===== src/rtl/risc_defs_pkg.sv =====
// risc_defs: opcodes, NOP word and state encodings shared by the RISC core blocks.
package risc_defs;
    localparam logic [3:0] OP_ADD  = 4'b0000;
    localparam logic [3:0] OP_NAND = 4'b0010;
    localparam logic [3:0] OP_SW   = 4'b1001;
    localparam logic [3:0] OP_LW   = 4'b1010;
    localparam logic [3:0] OP_BEQ  = 4'b1011;
    localparam logic [3:0] OP_JAL  = 4'b1101;
    // Opcode 4'hF has no decode path in control, so this word executes as a no-op.
    localparam logic [15:0] NOP_INSTR = 16'hF000;
    typedef enum logic {FS_IDLE, FS_FETCH} fetch_state_e;
    typedef enum logic [2:0] {CS_IF, CS_ID, CS_EX, CS_MEM, CS_WB} ctrl_state_e;
endpackage


===== src/rtl/pc_target_gen.sv =====
// pc_target_gen: sign-extends an OFF_W-bit offset and adds it to a 16-bit base, wrapping modulo 2^16.
module pc_target_gen #(
    parameter int OFF_W = 6
) (
    input  logic [15:0]      base_i,
    input  logic [OFF_W-1:0] off_i,
    output logic [15:0]      target_o
);
    assign target_o = base_i + {{(16-OFF_W){off_i[OFF_W-1]}}, off_i};
endmodule


===== src/rtl/instr_fetch_unit.sv =====
// instr_fetch_unit: owns PC and IR, fetches over a req/ack handshake with a wait-state timeout,
// and applies branch/jump redirects relative to the PC of the instruction in the IR.
module instr_fetch_unit #(
    parameter logic [15:0] RESET_PC  = 16'h0000,
    parameter logic [15:0] NOP_INSTR = risc_defs::NOP_INSTR,
    parameter int          MAX_WAIT  = 8
) (
    input  logic        clk,
    input  logic        proc_rst,
    input  logic        pc_write,
    input  logic        branch,
    input  logic        jump,
    input  logic        Zero,
    output logic        imem_req,
    output logic [15:0] imem_addr,
    input  logic [15:0] imem_rdata,
    input  logic        imem_ack,
    output logic [15:0] instruction,
    output logic [3:0]  opcode,
    output logic        ir_valid,
    output logic [15:0] pc,
    output logic [15:0] pc_cur,
    output logic        fetch_err
);
    import risc_defs::*;
    localparam int WW = $clog2(MAX_WAIT) + 1;
    localparam logic [WW-1:0] LAST_WAIT = WW'(MAX_WAIT - 1);
    fetch_state_e  state_q;
    logic [15:0]   pc_q, pc_cur_q, ir_q, addr_q;
    logic          ir_valid_q, req_q, err_q;
    logic [WW-1:0] wait_q;
    logic [15:0]   br_tgt, jmp_tgt, target, fetch_addr;
    logic          taken;
    pc_target_gen #(.OFF_W(6)) u_br_tgt (.base_i(pc_cur_q), .off_i(ir_q[5:0]), .target_o(br_tgt));
    pc_target_gen #(.OFF_W(9)) u_jmp_tgt (.base_i(pc_cur_q), .off_i(ir_q[8:0]), .target_o(jmp_tgt));
    always_comb begin
        taken      = jump | (branch & Zero);
        target     = jump ? jmp_tgt : br_tgt;
        fetch_addr = taken ? target : pc_q;
    end
    always_ff @(posedge clk) begin
        if (proc_rst) begin
            state_q    <= FS_IDLE;
            pc_q       <= RESET_PC;
            pc_cur_q   <= RESET_PC;
            addr_q     <= RESET_PC;
            ir_q       <= NOP_INSTR;
            ir_valid_q <= 1'b0;
            req_q      <= 1'b0;
            err_q      <= 1'b0;
            wait_q     <= '0;
        end else if (state_q == FS_IDLE) begin
            addr_q <= fetch_addr;
            if (taken) pc_q <= target;
            if (pc_write) begin
                ir_valid_q <= 1'b0;
                req_q      <= 1'b1;
                wait_q     <= '0;
                state_q    <= FS_FETCH;
            end
        end else if (imem_ack) begin
            ir_q       <= imem_rdata;
            pc_cur_q   <= addr_q;
            pc_q       <= addr_q + 16'd1;
            addr_q     <= addr_q + 16'd1;
            ir_valid_q <= 1'b1;
            req_q      <= 1'b0;
            state_q    <= FS_IDLE;
        end else if (wait_q == LAST_WAIT) begin
            // Timeout leaves pc alone so the next fetch retries the same address.
            ir_q       <= NOP_INSTR;
            ir_valid_q <= 1'b1;
            err_q      <= 1'b1;
            req_q      <= 1'b0;
            state_q    <= FS_IDLE;
        end else begin
            wait_q <= wait_q + 1'b1;
        end
    end
    assign imem_req    = req_q;
    assign imem_addr   = addr_q;
    assign instruction = ir_q;
    assign opcode      = ir_q[15:12];
    assign ir_valid    = ir_valid_q;
    assign pc          = pc_q;
    assign pc_cur      = pc_cur_q;
    assign fetch_err   = err_q;
endmodule


===== config.mk =====
export PLATFORM = asap7
export DESIGN_NAME = instr_fetch_unit
export DESIGN_NICKNAME = d
export VERILOG_FILES = /design/src/rtl/risc_defs_pkg.sv /design/src/rtl/pc_target_gen.sv /design/src/rtl/instr_fetch_unit.sv
export SDC_FILE = /design/constraint.sdc
export NUM_CORES = 1
export LEC_CHECK = 0
export ABC_CLOCK_PERIOD_IN_PS = 370
export BUFFER_PORTS_ARGS = -buffer_cell BUFx4_ASAP7_75t_R
export CAP_MARGIN = 20
export CORE_MARGIN = 1
export CORE_UTILIZATION = 51
export CORNER = TC
export CTS_CLUSTER_SIZE = 16
export DETAILED_ROUTE_END_ITERATION = 12
export GPL_TIMING_DRIVEN = 0
export PLACE_DENSITY = 0.85
export RECOVER_POWER = 100
export SLEW_MARGIN = 5
export SYNTH_ARGS = -nofsm -noshare
export SYNTH_HDL_FRONTEND = slang
export SYNTH_SLANG_ARGS = --single-unit

===== constraint.sdc =====
# times in ps, capacitances in fF
create_clock -name clk -period 370 [get_ports clk]
set_clock_uncertainty 5 [all_clocks]
set_input_delay 74 -clock clk [delete_from_list [all_inputs] [get_ports clk]]
set_output_delay 74 -clock clk [all_outputs]
set_load 10 [all_outputs]

==> metrics.yaml, run 1 <==
outcome:
  status: "finished with violations"
  violations: "setup timing"
final_layout:
  diodes: 0
  area_delta_synth_final_pct: 21.14
  fin_nets: 617
  drive_above_1_share_pct: 48.82
  final_cell_area_um2: 68.34
logic_synthesis:
  synthesis.area_um2: 56.41
  seq_area_frac_synth_pct: 28.95
  yosysWarnings: 1
  yosysUniqueCellTypes: 36
  synth_most_common_cell: "INVx1"
  synthCells: 476
  synth_area_leaders: "DFFHQNx1 29%, XNOR2x2 6.8%, BUFx2 6.6%"
  ys_top_cells_by_count: "66 x INVx1, 56 x DFFHQNx1, 51 x BUFx2"
  synth-seq-cells: 56
  synth.largest_area_cell: "DFFHQNx1"
  synth_ff_type: "DFFHQNx1"
  netlist.area_leader.share_pct: 28.95
  syn_area_per_cell_um2: 0.1185
  synthArstFlopShare_pct: 0
  syn_nets: 500
power_and_ir_drop:
  total_power_w: 0.0005019
  max-vdd-ir-drop_mv: 3.382
  cell_internal_pwr_w: 0.0002974
  p_comb_share_pct: 42.4
  p_seq_share_pct: 40.9
  clockPowerShare_pct: 16.7
  swShare_pct: 40.74
  powerDensity_nw_per_um2: 7345
  p_leak_nw: 65.38
  p_switching_w: 0.0002045
routing:
  routedWlPerCell_um: 2.028
  drc: 0
  first_iter_violations: 148
  final_antenna_net_count: 0
  vias: 4838
  via_per_inst: 7.221
  wirelength_mm: 1.359
  dr.pass1.iters: 4
clock_tree:
  clkTransAtPathRegs_ps: 55
  cts_tree: "built"
  root_buffer: "BUFx2"
  h-tree-depth: 2
  insertion_delay_ps: 64
  cts_buffers: 5
  cts_buffer_depth: 2
  cts_sinks: 56
  postCtsHoldBufs: 0
worst_setup_path:
  path_delay_family: "compound AO/OA/AOI/OAI gates"
  end_kind: "flop"
  path_max_fanout: 4
  cp_slowest_cell: "DFFHQNx1"
  cp_cell_sequence: "INVx3 > FAx1 > MAJx2 > OA211x2 > OR3x1 > OR3x1 > OA211x2 > XNOR2x2 > AO32x1"
  cp.buffers_inverters: 1
  start_kind: "flop"
  rr_worst_depth: 9
  cp.depth: 9
  arrival_ps: 415
  crit_required_ps: 415
  criticalPathCategory: "reg2reg"
  slowest_delay_ps: 72
  reg2reg_slack_ps: -0.03
placement:
  hpwl_mm: 1.052
  dpl-instance-area_um2: 68.18
  port_buffers: 93
  gp_congestion: 0.5769
  preCtsSetupSlack_ps: -12.50
min_path:
  holdPathStages: 2
  hold_class: "in2reg"
global_routing:
  grt.overflow.total: 0
  grt_pass1_wl_mm: 2.114
  grt_max_degree: 18
  grt_pass1_vias: 4524
  grt_util_all_layers_pct: 10.41
sta:
  max_freq_ghz: 2.703
  setup_ws_ps: -0.02751
  hold_viol: 0
  finalCritPeriodShare_pct: 100.0
  worst_slew_pin_slew_ps: 67.48
  min_period_ps: 370.0
  tns_ps: -0.02751
  rsz0062_at_grt: "true"
  slew_violations: 0
  slew_headroom_pct: 78.91
  setup_viol: 1
flow_run:
  max-cap-violations: 0
floorplan:
  ioPinCount: 94
  core_area_um2: 107.5
  dieHeight_um: 12.52
  initial_core_util_pct: 52.48
  placementRows: 38
  die_area_um2: 156.7
  die_w_um: 12.52
-- stage by stage --
| stage | std cells | utilization (%) | hold WS, ps |
|---|---|---|---|
| 2_1_floorplan | 476 | - | 46.36 |
| 3_3_place_gp | 645 | 63.43 | 48.12 |
| 3_5_place_dp | 645 | 63.43 | 48.88 |
| 4_1_cts | 662 | 64.77 | 26.44 |
| 5_1_grt | 670 | 63.58 | 22.66 |
| 6_report | 670 | 63.58 | 26.15 |
-- sequential cells by signal, indices dropped and copies added (netlist names) --
register	count
ir_valid	1
instruction	16
wait_q	4
fetch_err	1
imem_addr	16
imem_req	1
state_q	1
pc_cur	16
-- placed cells by master, fill, tap and decap left out, types with 2 or more instances in the layout --
cell type,count
AO32x1,18
OA211x2,30
INVx3,3
OR3x1,38
AND2x2,18
XOR2x2,5
AND3x1,12
XNOR2x2,24
OAI21x1,9
BUFx2,126
INVx1,64
OA21x2,20
OR4x1,8
OR2x2,9
BUFx3,17
AO21x1,27
NOR2x1,12
DFFHQNx1,56
OA22x2,3
BUFx4,23
MAJx2,4
AOI21x1,12
OA222x2,2
AO221x1,7
NAND2x1,20
AND4x1,3
AND5x1,2
OR5x1,6
AO22x1,2
AOI211x1,3
-- worst register-to-register path: cells and delay by family (launching register included) --
kind	cells	stage delay [ps]
flops	1	72
simple gates	2	75
fa+ha+maj	2	70
compound gates	3	90
buf+inv	1	17
xor+xnor	1	30
-- layout make-up --
cell class	instances	area, um^2
Multi-Input combinational cell	302	33.39
Tap cell	76	2.216
Inverter	66	2.945
Fill cell	591	39.15
Timing Repair Buffer	110	8.938
Buffer	52	3.864
Sequential cell	56	16.33
Clock buffer	6	0.4811
Clock inverter	2	0.1750
-- worst paths after layout --
| path | start | to |
|---|---|---|
| worst min-delay path | imem_rdata[7] | instruction[7]$_SDFFE_PP0P_ |
| worst min register to register | wait_q[2]$_SDFFE_PP0P_ | wait_q[2]$_SDFFE_PP0P_ |
| worst max register to register | instruction[1]$_SDFFE_PP0P_ | imem_addr[12]$_SDFFE_PP0P_ |
| worst max-delay path | instruction[1]$_SDFFE_PP0P_ | imem_addr[12]$_SDFFE_PP0P_ |
-- routing by layer --
metal  global-route usage (%)  wire length [um]  vias up
M4                      3.021               161       57
M1                          -                 -     1878
M2                      22.53               477     2529
M3                      22.14               674      374
M5                      2.827                46        0
M7                          0                 0        -
M6                          0                 0        0
-- kinds of logic after synthesis --
logic type      synth area share [%]
fa+ha+maj                      1.292
flops                          28.95
xor+xnor                       8.555
compound gates                 28.51
buf+inv                        11.86
simple gates                   20.83
-- timing repair --
item / in CTS / in global routing
pin swaps: 2 / 14
endpoints found under the setup margin: 3 / 6
setup buffers: 9 / 8
gates resized for setup: 0 / 1
-- power groups by stage --
stage          combinational [W]  clock (W)  sequential, W
2_1_floorplan           0.000170          0       0.000213
3_3_place_gp            0.000216          0       0.000214
3_5_place_dp            0.000219          0       0.000214
4_1_cts                 0.000222  0.0000827       0.000205
5_1_grt                 0.000219  0.0000882       0.000206
6_report                0.000213  0.0000839       0.000205
Note: power is estimated with default switching activity, not from simulation.
==> inputs of run 2 (changes only) <==
--- a/config.mk
+++ b/config.mk
@@ -8,8 +8,10 @@
 export ABC_CLOCK_PERIOD_IN_PS = 370
 export BUFFER_PORTS_ARGS = -buffer_cell BUFx4_ASAP7_75t_R
 export CAP_MARGIN = 20
+export CELL_PAD_IN_SITES_DETAIL_PLACEMENT = 0
+export CELL_PAD_IN_SITES_GLOBAL_PLACEMENT = 2
 export CORE_MARGIN = 1
-export CORE_UTILIZATION = 51
+export CORE_UTILIZATION = 33
 export CORNER = TC
 export CTS_CLUSTER_SIZE = 16
 export DETAILED_ROUTE_END_ITERATION = 12
@@ -19,4 +21,6 @@
 export SLEW_MARGIN = 5
 export SYNTH_ARGS = -nofsm -noshare
 export SYNTH_HDL_FRONTEND = slang
+export SYNTH_HIERARCHICAL = 1
+export SYNTH_MINIMUM_KEEP_SIZE = 0
 export SYNTH_SLANG_ARGS = --single-unit
==> metrics.yaml, run 2 <==
routing:
  wirelength_mm: 1.903  # +40%
  vias: 6007  # +24%
  final_antenna_net_count: 0  # unchanged
  via_per_inst: 7.177  # -0.61%
  routedWlPerCell_um: 2.274  # +12%
  dr.pass1.iters: 2  # -2
  drc: 0  # unchanged
  first_iter_violations: 138  # -6.8%
worst_setup_path:
  crit_required_ps: 416  # about the same
  path_max_fanout: 5  # +1
  arrival_ps: 428  # +13 ps
  criticalPathCategory: "reg2reg"
  start_kind: "flop"
  end_kind: "flop"
placement:
  hpwl_mm: 1.455  # +38%
  dpl-instance-area_um2: 84.04  # +23%
  gp_congestion: 0.5720  # -0.85%
  port_buffers: 92  # -1.1%
  preCtsSetupSlack_ps: -31.22  # -18.72 ps
power_and_ir_drop:
  total_power_w: 0.0005439  # +8.4%
  swShare_pct: 38.39  # -2.3 points
  p_leak_nw: 94.52  # +45%
  max-vdd-ir-drop_mv: 2.229  # -34%
  cell_internal_pwr_w: 0.0003350  # +13%
  clockPowerShare_pct: 19.3  # +2.6 points
  p_seq_share_pct: 36.9  # -4.0 points
  powerDensity_nw_per_um2: 6246  # -15%
  p_comb_share_pct: 43.8  # +1.4 points
  p_switching_w: 0.0002088  # +2.1%
clock_tree:
  cts_tree: "built"
  postCtsHoldBufs: 0  # unchanged
  root_buffer: "BUFx4"
  h-tree-depth: 2  # unchanged
  cts_buffer_depth: 2  # unchanged
  cts_sinks: 56  # unchanged
  cts_buffers: 5  # unchanged
  clkTransAtPathRegs_ps: 32  # -22 ps
  insertion_delay_ps: 63  # about the same
sta:
  max_freq_ghz: 2.618  # -3.1%
  finalCritPeriodShare_pct: 103.3  # +3.2 points
  min_period_ps: 382.0  # +12.01 ps
  slew_violations: 0  # unchanged
  setup_viol: 6  # +5
  worst_slew_pin_slew_ps: 126.4  # +58.89 ps
  rsz0062_at_grt: "true"
  setup_ws_ps: -12.04  # -12.01 ps
  slew_headroom_pct: 60.51  # -18 points
  tns_ps: -28.62  # -28.59 ps
  hold_viol: 0  # unchanged
logic_synthesis:
  yosysUniqueCellTypes: 43  # +19%
  ys_top_cells_by_count: "72 x INVx1, 61 x AO21x1, 56 x DFFHQNx1"
  netlist.area_leader.share_pct: 23.01  # -5.9 points
  synthCells: 600  # +26%
  yosysWarnings: 34  # +33
  syn_nets: 625  # +25%
  syn_area_per_cell_um2: 0.1183  # -0.20%
  synth.largest_area_cell: "DFFHQNx1"
  synthArstFlopShare_pct: 0  # unchanged
  synth-seq-cells: 56  # unchanged
  synth_area_leaders: "DFFHQNx1 23%, AO21x1 7.5%, XNOR2x2 5.7%"
  synth_ff_type: "DFFHQNx1"
  seq_area_frac_synth_pct: 23.01  # -5.9 points
  synth_most_common_cell: "INVx1"
  synthesis.area_um2: 70.96  # +26%
global_routing:
  grt.overflow.total: 0  # unchanged
  grt_util_all_layers_pct: 8.102  # -2.3 points
  grt_use_m3_pct: 16.50  # -5.6 points
  grt_pass1_vias: 5464  # +21%
  grt_pass1_wl_mm: 2.892  # +37%
  grt_most_used_layer: "M2"
  grt.m2_usage_pct: 18.45  # -4.1 points
  grt_max_degree: 18  # unchanged
  gr-usage-m4_pct: 2.887  # -0.13 points
floorplan:
  core_area_um2: 213.4  # +99%
  die_w_um: 16.66  # +33%
  dieHeight_um: 16.66  # +33%
  die_area_um2: 277.7  # +77%
  placementRows: 54  # +42%
  initial_core_util_pct: 33.26  # -19 points
  ioPinCount: 94  # unchanged
flow_run:
  max-cap-violations: 0  # unchanged
final_layout:
  area_delta_synth_final_pct: 22.72
  layout_commonest_cell: "BUFx4"
  mostFrequentLayoutCells: "79 x BUFx4, 67 x BUFx2, 60 x AO21x1"
  fin_nets: 753  # +22%
  n_fill_cell: 1108  # +87%
  final_cell_area_um2: 87.09  # +27%
  diodes: 0  # unchanged
  drive_above_1_share_pct: 53.77  # +5.0 points
min_path:
  hold_class: "in2reg"
outcome:
  violations: "setup timing"
  status: "finished with violations"
-- run 2: critical path, cell delays in order (launching register included) --
cell and delay (ps):
DFFHQNx1 65, INVx4 14, AND2x4 21, FAx1 26, INVx1 13, MAJx2 27
MAJx2 30, AO32x1 42, NAND2x1 15, OA211x2 28, AND2x2 20, AO21x1 18
AO21x1 20, OA211x2 25
-- run 2: through the flow --
stage	util, %	instances	hold slack (ps)
2_1_floorplan	-	600	59.13
3_3_place_gp	39.39	800	60.93
3_5_place_dp	39.39	800	60.83
4_1_cts	40.71	829	27.96
5_1_grt	40.82	837	25.47
6_report	40.82	837	28.64
-- run 2: cells by family (layout without fill, tap and decap cells) --
family / count (synthesis) / in the layout / share of synthesized area (%)
adder cells (fa/ha/maj): 9 / 9 / 1.870
flip-flops: 56 / 56 / 23.01
XOR/XNOR: 55 / 55 / 12.53
AO/OA/AOI/OAI: 193 / 193 / 30.96
buffers and inverters: 132 / 261 / 11.05
AND/OR/NAND/NOR: 155 / 155 / 20.57
-- run 2: what timing repair did --
action | CTS | global route
gates resized for setup | 3 | 2
pin swaps | 13 | 11
cloned | 0 | 0
endpoints found under the setup margin | 8 | 10
setup buffers | 21 | 8
-- run 2: layout make-up --
cell class / instances / area, um^2 / share of cell area (%)
Multi-Input combinational cell: 412 / 46.92 / 53.88
Clock inverter: 1 / 0.1166 / 0.1339
Sequential cell: 56 / 16.33 / 18.75
Clock buffer: 7 / 0.8311 / 0.9543
Inverter: 72 / 3.601 / 4.135
Timing Repair Buffer: 121 / 11.43 / 13.13
Tap cell: 108 / 3.149 / 3.616
Buffer: 60 / 4.709 / 5.408
-- run 2: final timing paths --
kind,start,endpoint,slack [ps],cells past startpoint
max reg2reg,pc_cur[0]$_SDFFE_PP0P_,imem_addr[12]$_SDFFE_PP0P_,-12,13
min,imem_rdata[7],instruction[7]$_SDFFE_PP0P_,29,2
max,pc_cur[0]$_SDFFE_PP0P_,imem_addr[12]$_SDFFE_PP0P_,-12,13
min reg2reg,wait_q[3]$_SDFFE_PP0P_,wait_q[3]$_SDFFE_PP0P_,60,2
-- run 2: layer usage --
layer	routed length (um)	part of all wire, %
M2	768	40
M3	933	49
M4	170	8.9
M5	30	1.6
M6	0	0
M7	0	0
-- run 2: power groups by stage --
stage	sequential (W)	clock, W	combinational [W]
finish	0.000201	0.000105	0.000238
detailed placement	0.000208	0	0.000236
floorplan	0.000208	0	0.000185
global route	0.000201	0.000112	0.000247
CTS	0.000201	0.000106	0.000240
global placement	0.000208	0	0.000235
==> inputs of run 3 (changes only) <==
--- a/config.mk
+++ b/config.mk
@@ -5,18 +5,18 @@
 export SDC_FILE = /design/constraint.sdc
 export NUM_CORES = 1
 export LEC_CHECK = 0
+export ABC_AREA = 1
 export ABC_CLOCK_PERIOD_IN_PS = 370
 export BUFFER_PORTS_ARGS = -buffer_cell BUFx4_ASAP7_75t_R
 export CAP_MARGIN = 20
 export CELL_PAD_IN_SITES_DETAIL_PLACEMENT = 0
 export CELL_PAD_IN_SITES_GLOBAL_PLACEMENT = 2
-export CORE_MARGIN = 1
-export CORE_UTILIZATION = 33
+export CORE_UTILIZATION = 34
 export CORNER = TC
 export CTS_CLUSTER_SIZE = 16
 export DETAILED_ROUTE_END_ITERATION = 12
 export GPL_TIMING_DRIVEN = 0
-export PLACE_DENSITY = 0.85
+export PLACE_DENSITY = 0.86
 export RECOVER_POWER = 100
 export SLEW_MARGIN = 5
 export SYNTH_ARGS = -nofsm -noshare
==> metrics.yaml, run 3 <==
logic_synthesis:
  yosysWarnings: 34  # unchanged
  synth.largest_area_cell: "DFFHQNx1"
  yosysUniqueCellTypes: 34  # -21%
  yosys.area_share.simple_pct: 27.77  # +7.2 points
  synth_adder_area_share_pct: 0.4707  # -1.4 points
  syn_area_per_cell_um2: 0.1158  # -2.1%
  synth_comb_area_leader: "compound AO/OA/AOI/OAI gates"
  synthCells: 749  # +25%
  netlist.area_leader.share_pct: 18.83  # -4.2 points
  synth_area_leaders: "DFFHQNx1 19%, NAND2x1 9.7%, XOR2x2 9.4%"
  synthesis.area_um2: 86.72  # +22%
  synth_ff_type: "DFFHQNx1"
  synth-seq-cells: 56  # unchanged
  synth_most_common_cell: "NAND2x1"
  synth-compound-area-share_pct: 28.16  # -2.8 points
  syn_nets: 774  # +24%
  seq_area_frac_synth_pct: 18.83  # -4.2 points
  synthArstFlopShare_pct: 0  # unchanged
  ys_top_cells_by_count: "96 x NAND2x1, 95 x INVx1, 87 x NOR2x1"
  yosys.area_share.xor_xnor_pct: 13.90  # +1.4 points
flow_run:
  max-cap-violations: 0  # unchanged
final_layout:
  mostFrequentLayoutCells: "96 x NAND2x1, 89 x NOR2x1, 87 x BUFx4"
  fin_nets: 882  # +17%
  layout_commonest_cell: "NAND2x1"
  drive_above_1_share_pct: 41.84  # -12 points
  diodes: 0  # unchanged
  utilization_pct: 40.41  # -0.41 points
  area_delta_synth_final_pct: 16.24
routing:
  first_iter_violations: 95  # -31%
  via_per_inst: 6.369  # -11%
  drc: 0  # unchanged
  wirelength_mm: 1.968  # +3.4%
  drt-m2-wl_um: 871  # +13%
  final_antenna_net_count: 0  # unchanged
  wl_m3_um: 934  # +0.11%
  dr_wl_m4_um: 135  # -21%
  vias: 6203  # +3.3%
  routedWlPerCell_um: 2.021  # -11%
  dr.pass1.iters: 3  # +1
outcome:
  status: "finished clean"
global_routing:
  grt_pass1_wl_mm: 3.040  # +5.1%
  grt.overflow.total: 0  # unchanged
  grt_pass1_vias: 5706  # +4.4%
  grt_max_degree: 20  # +2
  grt_util_all_layers_pct: 7.422  # -0.68 points
worst_setup_path:
  path_max_fanout: 5  # unchanged
  start_kind: "flop"
  criticalPathCategory: "reg2reg"
  crit_required_ps: 416  # about the same
  end_kind: "flop"
  arrival_ps: 400  # -27 ps
floorplan:
  core_area_um2: 249.5  # +17%
  die_area_um2: 322.9  # +16%
  ioPinCount: 94  # unchanged
  dieHeight_um: 17.97  # +7.8%
  die_w_um: 17.97  # +7.8%
  placementRows: 58  # +7.4%
  initial_core_util_pct: 34.76  # +1.5 points
power_and_ir_drop:
  powerDensity_nw_per_um2: 5747  # -8.0%
  max-vdd-ir-drop_mv: 3.013  # +35%
  p_leak_nw: 98.30  # +4.0%
sta:
  max_freq_ghz: 2.818  # +7.7%
  rsz0062_at_grt: "true"
  min_period_ps: 354.8  # -27.22 ps
  slew_headroom_pct: 64.80  # +4.3 points
  setup_ws_ps: 15.18  # +27.22 ps
  setup_viol: 0  # -6
  worst_slew_pin_slew_ps: 112.6  # -13.73 ps
  slew_violations: 0  # unchanged
  hold_viol: 0  # unchanged
  tns_ps: 0  # +28.62 ps
  finalCritPeriodShare_pct: 95.90  # -7.4 points
clock_tree:
  cts_buffers: 5  # unchanged
  insertion_delay_ps: 65  # +2 ps
  clkTransAtPathRegs_ps: 36  # +3 ps
  h-tree-depth: 2  # unchanged
  cts_sinks: 56  # unchanged
  root_buffer: "BUFx4"
  cts_tree: "built"
  cts_buffer_depth: 2  # unchanged
min_path:
  hold_class: "in2reg"
placement:
  port_buffers: 92  # unchanged
  hpwl_mm: 1.627  # +12%
  preCtsSetupSlack_ps: 6.013  # +37.24 ps
  gp_congestion: 0.5741  # +0.37%
## run 3: changes by cell type in the layout (fill, tap and decap cells not counted), sizes merged, moves of 16 or more
cell	delta
NAND2	+94
NOR2	+84
AOI21	+48
OA21	+46
OAI21	+37
BUF	-36
INV	+32
AO21	-29
OA211	-26
XOR2	+26
AND2	-25
AO32	-16
OR2	-16
## run 3: worst paths after layout
path	start	end	slack, ps	depth (start not counted)
max	pc_cur[0]$_SDFFE_PP0P_	imem_addr[10]$_SDFFE_PP0P_	15	13
min	imem_rdata[13]	instruction[13]$_SDFFE_PP1P_	27	3
max reg2reg	pc_cur[0]$_SDFFE_PP0P_	imem_addr[10]$_SDFFE_PP0P_	15	13
min reg2reg	instruction[14]$_SDFFE_PP1P_	instruction[14]$_SDFFE_PP1P_	46	1
## run 3: power breakdown
group	internal (W)	switching [W]
registers	0.000194	0.0000102
clock network	0.0000306	0.0000680
logic	0.000109	0.000167
total	0.000334	0.000246
## run 3: logic make-up (layout without fill, tap and decap cells)
logic type / Yosys count / after routing
AOI/OAI and AO/OA: 223 / 223
xor gates and xnor gates: 75 / 75
adders and majority gates: 2 / 2
buffers and inverters: 148 / 257
DFF: 56 / 56
and+or+nand+nor: 245 / 245
## run 3: layout make-up
| type | count | area [um^2] |
|---|---|---|
| sequential | 56 | 16.33 |
| timing repair buffer | 101 | 9.885 |
| clock buffer | 5 | 0.5103 |
| buffer | 46 | 4.651 |
| multi-input combinational | 545 | 60.86 |
| tap | 116 | 3.383 |
| inverter | 102 | 4.855 |
| fill | 1332 | 148.7 |
| clock inverter | 3 | 0.3353 |
## run 3: critical path, cell delays in order (launching register included)
cell and delay, ps:
DFFHQNx1 60, INVx2 19, NAND2x1 22, INVx1 15, FAx1 31, INVx1 23, NAND3x1 24, AOI21x1 25
AOI21x1 19, XOR2x2 26, OA21x2 24, OA21x2 23, NOR2x1 11, AOI21x1 12
## run 3: stage by stage
stage | cells | hold slack, ps | total power [W] | area (um^2)
6_report | 974 | 26.85 | 0.0005793 | 100.8
5_1_grt | 974 | 20.84 | 0.0005973 | 100.8
4_1_cts | 965 | 24.88 | 0.0005841 | 100.5
3_5_place_dp | 957 | 46.87 | 0.0004909 | 99.64
3_3_place_gp | 957 | 46.90 | 0.0004907 | 99.64
2_1_floorplan | 749 | 45.27 | 0.0004345 | 86.87
## run 3: repair_timing
item / 4_1_cts / 5_1_grt
resized for setup: 0 / 6
setup buffers: 0 / 9
hold buffers: 0 / 0
endpoints found under the setup margin: 0 / 5
## run 3: routing by layer
metal / vias to the layer above / part of all wire, % / GRT usage, %
M1: 2556 / - / -
M7: - / 0 / 0
M6: 0 / 0 / 0
M2: 3382 / 44 / 18.16
M3: 213 / 47 / 14.60
M5: 0 / 1.3 / 0.8400
M4: 52 / 6.9 / 2.438
